File: config.mk
export PLATFORM = ihp-sg13g2
export DESIGN_NAME = color_fsm_initiator
export DESIGN_NICKNAME = d
export VERILOG_FILES = /design/src/rtl/color_fsm_initiator.sv
export SDC_FILE = /design/constraint.sdc
export NUM_CORES = 1
export LEC_CHECK = 0
export BUFFER_PORTS_ARGS = -buffer_cell sg13g2_buf_2
export CAP_MARGIN = 20
export CORE_UTILIZATION = 35
export DETAILED_ROUTE_END_ITERATION = 10
export SLEW_MARGIN = 25
export SYNTH_ARGS = -nofsm -noshare
export SYNTH_HDL_FRONTEND = slang
export SYNTH_SLANG_ARGS = --single-unit
File: constraint.sdc
create_clock -name clk -period 1.2 [get_ports clk]
set_clock_uncertainty 0.1 [all_clocks]
set_input_delay 0.12 -clock clk [delete_from_list [all_inputs] [get_ports clk]]
set_output_delay 0.12 -clock clk [all_outputs]
set_load 0.03 [all_outputs]
File: src/rtl/color_fsm_initiator.sv
// Initiator/checker for the Blue/Red colour responder: turns colour requests into
// responder commands, checks replies and mirrors its state. Optional: COLOR_INIT_STATS_EN.
module color_fsm_initiator #(
  parameter int CNT_W     = 8,
  parameter int RETRY_MAX = 3
) (
  input  logic             clk,
  input  logic             rst,
  input  logic             req_valid,
  output logic             req_ready,
  input  logic             req_color,
  output logic             rsp_valid,
  input  logic             rsp_ready,
  output logic             rsp_err,
  output logic [1:0]       fsm_in,
  input  logic [1:0]       fsm_out,
  output logic             mirror_color,
  output logic             busy,
  output logic             fault,
  output logic [CNT_W-1:0] err_cnt
`ifdef COLOR_INIT_STATS_EN
  ,
  output logic [CNT_W-1:0] toggle_cnt,
  output logic             resync_pulse
`endif
);

  // state  | meaning
  // IDLE   | ready for a request, responder held with idle command
  // ISSUE  | one cycle driving the move/hold command, reply checked at its end
  // RESYNC | reply was wrong; probe with in=1 and adopt the reported colour
  // RESP   | completion presented until rsp_ready
  // FAULT  | resync exhausted; only rst leaves
  typedef enum logic [2:0] {IDLE, ISSUE, RESYNC, RESP, FAULT} state_t;

  localparam int RW = $clog2(RETRY_MAX + 1);
  localparam logic [RW-1:0] RETRY_LIM = RW'(RETRY_MAX);

  state_t           state_q, state_d;
  logic             target_q, target_d;
  logic             mirror_q, mirror_d;
  logic             rsp_err_q, rsp_err_d;
  logic [CNT_W-1:0] err_cnt_q, err_cnt_d;
  logic [RW-1:0]    retry_q, retry_d;
  logic [1:0]       fsm_in_q, fsm_in_d;
  logic             req_ready_q, req_ready_d;
  logic             rsp_valid_q, rsp_valid_d;
  logic             busy_q, busy_d;
  logic             fault_q, fault_d;
  logic [1:0]       exp_out;
`ifdef COLOR_INIT_STATS_EN
  logic [CNT_W-1:0] toggle_q, toggle_d;
  logic             pulse_q, pulse_d;
`endif

  always_comb begin
    state_d   = state_q;
    target_d  = target_q;
    mirror_d  = mirror_q;
    rsp_err_d = rsp_err_q;
    err_cnt_d = err_cnt_q;
    retry_d   = retry_q;
`ifdef COLOR_INIT_STATS_EN
    toggle_d  = toggle_q;
    pulse_d   = 1'b0;
`endif
    // Both legal commands report the resulting colour: 1 = Blue, 2 = Red.
    exp_out = target_q ? 2'h2 : 2'h1;

    case (state_q)
      IDLE: begin
        if (req_valid) begin
          target_d = req_color;
          if (!req_color && !mirror_q) begin
            state_d   = RESP;
            rsp_err_d = 1'b0;
          end else begin
            state_d = ISSUE;
          end
        end
      end
      ISSUE: begin
        if (fsm_out == exp_out) begin
          mirror_d  = target_q;
          rsp_err_d = 1'b0;
          state_d   = RESP;
`ifdef COLOR_INIT_STATS_EN
          if (target_q != mirror_q && toggle_q != '1) toggle_d = toggle_q + CNT_W'(1);
`endif
        end else begin
          if (err_cnt_q != '1) err_cnt_d = err_cnt_q + CNT_W'(1);
          retry_d = '0;
          state_d = RESYNC;
        end
      end
      RESYNC: begin
        if (fsm_out == 2'h1 || fsm_out == 2'h2) begin
          mirror_d  = fsm_out[1];
          rsp_err_d = 1'b1;
          state_d   = RESP;
`ifdef COLOR_INIT_STATS_EN
          pulse_d   = 1'b1;
`endif
        end else begin
          retry_d = retry_q + RW'(1);
          if (retry_d == RETRY_LIM) state_d = FAULT;
        end
      end
      RESP: begin
        if (rsp_ready) state_d = IDLE;
      end
      FAULT: begin
        state_d = FAULT;
      end
      default: state_d = IDLE;
    endcase

    // Outputs are decoded from the next state so they are registered yet in phase.
    fsm_in_d = 2'h2;
    if (state_d == ISSUE)       fsm_in_d = (target_d != mirror_d) ? 2'h1 : 2'h0;
    else if (state_d == RESYNC) fsm_in_d = 2'h1;
    req_ready_d = (state_d == IDLE);
    rsp_valid_d = (state_d == RESP);
    busy_d      = (state_d != IDLE);
    fault_d     = (state_d == FAULT);
  end

  always_ff @(posedge clk or posedge rst) begin
    if (rst) begin
      state_q     <= IDLE;
      target_q    <= 1'b1;
      mirror_q    <= 1'b1;
      rsp_err_q   <= 1'b0;
      err_cnt_q   <= '0;
      retry_q     <= '0;
      fsm_in_q    <= 2'h2;
      req_ready_q <= 1'b1;
      rsp_valid_q <= 1'b0;
      busy_q      <= 1'b0;
      fault_q     <= 1'b0;
`ifdef COLOR_INIT_STATS_EN
      toggle_q    <= '0;
      pulse_q     <= 1'b0;
`endif
    end else begin
      state_q     <= state_d;
      target_q    <= target_d;
      mirror_q    <= mirror_d;
      rsp_err_q   <= rsp_err_d;
      err_cnt_q   <= err_cnt_d;
      retry_q     <= retry_d;
      fsm_in_q    <= fsm_in_d;
      req_ready_q <= req_ready_d;
      rsp_valid_q <= rsp_valid_d;
      busy_q      <= busy_d;
      fault_q     <= fault_d;
`ifdef COLOR_INIT_STATS_EN
      toggle_q    <= toggle_d;
      pulse_q     <= pulse_d;
`endif
    end
  end

  assign req_ready    = req_ready_q;
  assign rsp_valid    = rsp_valid_q;
  assign rsp_err      = rsp_err_q;
  assign fsm_in       = fsm_in_q;
  assign mirror_color = mirror_q;
  assign busy         = busy_q;
  assign fault        = fault_q;
  assign err_cnt      = err_cnt_q;
`ifdef COLOR_INIT_STATS_EN
  assign toggle_cnt   = toggle_q;
  assign resync_pulse = pulse_q;
`endif

endmodule

# Word-level counts from Yosys, hierarchy flattened
# Cells that the tools add are included.
# W data, S select, Z words.
dict set report word_totals {
  register_bits 22
  latchBits 0
  mem_bits_rw 0
  mem_bits_ro 0
  input_bits 7
  output_inout_bits 16
  memories 0
}
dict set report classes {
  addsub 2
  n_mul 0
  div 0
  order_cmp 0
  n_eq_ne 20
  shifts 0
  mux 24
  bitwise 1
  reduce_logical 12
}
# op count
set ops {}
lappend ops {{$pmux W3 S5} 1}
lappend ops {{$eq A3 B2 Y1 const B} 4}
lappend ops {{$mux W2} 6}
lappend ops {{$mux W3} 4}
lappend ops {{$ne A2 B2 Y1 const B} 6}
lappend ops {{$mux W1} 10}
lappend ops {{$add A8 B1 Y8 const B} 1}
lappend ops {{$ne A8 B8 Y1 const B} 1}
lappend ops {{$eq A3 B1 Y1 const B} 2}
lappend ops {{$eq A3 B3 Y1 const B} 2}
lappend ops {{$logic_not A3 Y1} 2}
lappend ops {{$reduce_and A3 Y1} 2}
lappend ops {{$reduce_bool A3 Y1} 2}
lappend ops {{$reduce_and A5 Y1} 1}
lappend ops {{$eq A2 B2 Y1 const B} 2}
lappend ops {{$pmux W2 S2} 1}
lappend ops {{$pmux W1 S3} 1}
lappend ops {{$add A2 B1 Y2 const B} 1}
lappend ops {{$eq A2 B1 Y1 const B} 1}
lappend ops {{$eq A2 B2 Y1} 1}
lappend ops {{$logic_not A1 Y1} 2}
lappend ops {{$pmux W1 S2} 1}
lappend ops {{$reduce_bool A2 Y1} 1}
lappend ops {{$logic_and A1 B1 Y1} 1}
lappend ops {{3 further kinds} 3}

# Longest topological paths before layout
dict set report logic_depth {
  depth_word 8
  mapped_depth 7
  ltp_nobuf 6
}

# Worst setup path before layout
# OpenSTA, ideal clock, no wires.
dict set report synth_path {
  path_kind {flip-flop to flip-flop}
  from {register err_cnt_q[0], in the netlist err_cnt[0]}
  to {register err_cnt_q[4], in the netlist err_cnt[4]}
  t_arrival_ps 921
  required_time_ps 971
  path_slack_ps 50
  path_stages_with_launch 7
  n_path_buf 0
  path_cell_list {dfrbpq_1 > nand2_2 > nor2_2 > nand2_2 > o21ai_1 > nor3_1 > xor2_1}
}
dict set report synth_between {
  elab_chain_cells 2
}
# item line
set synth_rtl {}
lappend synth_rtl {{start, declared} 43} ;# logic [CNT_W-1:0] err_cnt_q, err_cnt_d;
lappend synth_rtl {{start signal, assigned} 150} ;# err_cnt_q <= err_cnt_d;
lappend synth_rtl {{parallel branches: the longest is 2 deep, another holds $add A8 B1 Y8} n/a}
# Several ways; the timed one is not identified.
# A chain may end at the register's enable or synchronous reset.

# Worst setup path after layout
dict set report layout_path {
  from {register err_cnt_q[1], in the netlist err_cnt[1]}
  to {register err_cnt_q[1], in the netlist err_cnt[1]}
}
# Same word-level chain as after synthesis.

==> impl_summary.log <==
[metrics] startpoint of the lowest-slack register-to-register path: err_cnt[1]
[metrics] fraction of final layout cells with drive strength greater than 1: 0.284
[metrics] post-route clock period utilization: 0.943
[metrics] Metal4 wire length: 35 um
[metrics] Final Critical Period: between 1 and 1.5 ns
[metrics] Worst setup SP type: register
[metrics] average vias per placed instance: between 5 and 6
[metrics] average instance area after synthesis: approximately 17 um^2
[metrics] average routed wire per standard cell: roughly 22 um
[metrics] H-tree levels: 2
[metrics] die area: 11800 um^2
[metrics] Metal3 Wirelength: 1330 um
[metrics] number of buffers added by the clock tree synthesis step: 5
[metrics] Clock Tree Root: buf_4
[metrics] HP Class: in -> reg
[metrics] Worst R2R Path Depth: 7
[metrics] final hold violation count: 0
[metrics] maximum clock frequency: about 880 MHz
[metrics] antenna-violating nets left: 0
[metrics] Peak supply drop: 9.95 mV
[metrics] type of the worst setup path: reg -> reg
[metrics] first-pass GRT wire length: 5460 um
[metrics] number of instances in the placed design: 140
[metrics] critical register-to-register path endpoint: err_cnt[1]
[metrics] top-area cell type share of the netlist area: 0.545
[metrics] clock latency reported for the late side of the worst-skew pair: approximately 0.19 ns
[metrics] GRT Total Usage: 0.0424
[metrics] Die Y: between 100 and 150 um
[metrics] final cell utilization of the core: 0.436
[metrics] arrival time reported for the critical path endpoint: between 1 and 1.5 ns
[metrics] total power divided by cell area: 1240 nW/um^2
[metrics] total number of nets in the final design: 161
[metrics] Port Buffers: 22
[metrics] crit path capture: err_cnt[1]
[metrics] setup slack of the most critical reg-to-reg path: ~0.068 ns
[metrics] final setup vio count: 0
[metrics] remaining global-route overflow: 0
[metrics] DR DRC count: 0
[metrics] sequential cell area fraction in the yosys report: 0.545
[metrics] CP startpoint: err_cnt[1]
[metrics] clock tree from TritonCTS: done
[metrics] clock-pin slew reported for the worst setup and hold paths after clock tree synthesis: around 0.04 ns
[metrics] leading cell types by total area after synthesis: dfrbpq_1 (55%), nor2_1 (3.8%), o21ai_1 (3.8%)
[metrics] slew of the pin with the lowest slew margin: 0.162 ns
[metrics] max-fanout violation count: 0
[metrics] HPWL reported at the end of detailed placement: 2530 um
[metrics] P&R area growth vs syn: 21.0%
[metrics] number of fill cells in the layout: approximately 330
[metrics] max-cap viol count: 0
[metrics] maximum net fanout on the critical path: 4
[metrics] placeable core area: 5240 um^2
[metrics] number of DRC violations after detailed-routing iteration 0: 44
[metrics] number of warnings printed during yosys synthesis: 1
[metrics] ANT cells: 0
[metrics] worst slew margin relative to its limit: 0.935
[metrics] Total Power: approximately 2.8 mW
[metrics] Top-Level Pins: 23
[metrics] Sink Count: 21
[metrics] routed wire length: 3380 um
[metrics] buffer depth of the longest clock path: 2
[metrics] number of antenna violations at the first check in global routing: 0
[metrics] Post-Synthesis Cell Area: approximately 1900 um^2
[metrics] number of rows created at floorplan: 19
[metrics] effective utilization at floorplan: 0.360
[metrics] cell accounting for the most synthesized area: dfrbpq_1
[metrics] leakage power of the design: between 150 and 200 nW
[metrics] number of distinct library cells after synthesis: 26
[metrics] maximum number of pins on one net before global-route repair: 9
[metrics] Final Non-Filler Cells: ~160
[metrics] number of global-route vias before repair: between 800 and 900
[metrics] width of the die: about 110 um
[metrics] CP endpoint kind: register
[metrics] Syn Inst Count: 110
[metrics] Pre-antenna DRT Iters: 3
[metrics] Metal2 Routed Length: 2010 um
[metrics] syn nets: ~120
[metrics] outcome: finished, final reports clean
[metrics] number of pins exceeding their max-slew limit in the final report: 0
[metrics] number of well taps: 0
[metrics] detailed-route via count: between 800 and 900
[metrics] required time worst endpoint: about 1.2 ns
[metrics] total negative slack for setup checks: 0 ns
[metrics] FF+latch count, synth: 21
[metrics] count of hold buffers inserted by post-cts repair: 0
[metrics] global placer's final weighted congestion: about 0.47
==> worst max-delay path, cell delays in order (launching register included) <==
cell and delay (ns):
dfrbpq_1 0.22, nand2_2 0.10, nor2_2 0.09, nand2_2 0.07
o21ai_1 0.17, buf_2 0.13, nor2_1 0.04, xor2_1 0.09
==> cell type report <==
type	count	area, um^2	area share
Clock buffer	5	72.6	0.0318
Timing Repair Buffer	39	332	0.145
Inverter	12	65.3	0.0286
Multi-Input combinational cell	75	762	0.334
Clock inverter	3	16.3	0.00715
Sequential cell	21	1030	0.453
==> Yosys cell counts <==
cell type / number
xnor2_1: 4
inv_1: 12
and3_1: 1
a21o_1: 3
o21ai_1: 8
nand2_1: 5
buf_4: 1
or2_1: 2
nand3_1: 3
nor2b_2: 1
xor2_1: 4
dfrbpq_1: 21
or3_1: 1
nand4_1: 2
a21oi_1: 4
nor3_1: 4
nor2_2: 3
mux2_1: 1
and4_1: 1
buf_8: 1
nand3b_1: 1
nor2_1: 10
nand2b_1: 6
nor2b_1: 6
a22oi_1: 2
nand2_2: 3
==> state kept, by name, indices dropped and copies added, names as in the netlist <==
signal        cells
target_q          1
busy              1
req_ready         1
mirror_color      1
rsp_err           1
err_cnt           8
fault             1
retry_q           2
state_q           2
fsm_in            2
rsp_valid         1
==> timing repair <==
item,in CTS,in global routing
endpoints found under the setup margin,0,12
resized for setup,0,7
setup buffers,0,7
==> cell families (layout without fill, tap and decap cells) <==
group / Yosys count / in the layout / share of synthesized area
AOI/OAI and AO/OA: 17 / 17 / 0.0894
buffers and inverters: 14 / 59 / 0.0548
xor gates and xnor gates: 8 / 8 / 0.0615
and+or+nand+nor: 49 / 49 / 0.239
muxes: 1 / 1 / 0.00962
DFF: 21 / 21 / 0.545
==> placed cells by master (no fill, tap or decap) <==
cell and count:
buf_2 27, dfrbpq_1 18, inv_1 15, buf_1 12, nor2_1 10, o21ai_1 8
nand2b_1 6, nor2b_1 6, nand2_1 5, buf_4 5, xnor2_1 4, a21oi_1 4
xor2_1 4, nor2_2 3, nand2_2 3, nor3_1 3, nand3_1 3, a21o_1 3
dfrbpq_2 3, nand4_1 2, or2_1 2, a22oi_1 2, nand3b_1 1, nor2b_2 1
mux2_1 1, and3_2 1, and4_1 1, nor3_2 1, or3_1 1
==> routing by layer <==
layer   up-vias  global-route usage  share of wire
Metal5        -                   0              0
Metal4        0                   0          0.010
Metal3        6              0.0626           0.39
Metal2      363               0.114           0.60
Metal1      468                   -              -
==> per-stage QoR <==
| step | area, um^2 | worst slack, ns | hold WS, ns |
|---|---|---|---|
| 2_1_floorplan | 1890 | 0.0502 | 0.134 |
| 3_3_place_gp | 2120 | 0.0565 | 0.180 |
| 3_5_place_dp | 2120 | 0.00112 | 0.186 |
| 4_1_cts | 2210 | 0.0135 | 0.0126 |
| 5_1_grt | 2280 | -0.0101 | 0.0194 |
| 6_report | 2280 | 0.0682 | 0.0143 |
==> worst min path at each step <==
stage,startpoint,to,slack [ns],depth (start not counted)
6_report,req_color,target_q,0.01,2
5_1_grt,req_color,target_q,0.02,2
4_1_cts,req_color,target_q,0.01,2
3_5_place_dp,err_cnt[3],err_cnt[3],0.19,1
3_3_place_gp,err_cnt[3],err_cnt[3],0.18,1
2_1_floorplan,req_color,target_q,0.13,1
==> power breakdown <==
group,total (mW),internal (mW),switching (mW)
Sequential,1.45,1.33,0.124
Combinational,1.05,0.458,0.592
Clock,0.331,0.161,0.169
Total,2.83,1.95,0.885
(Power assumes the default switching activity.)
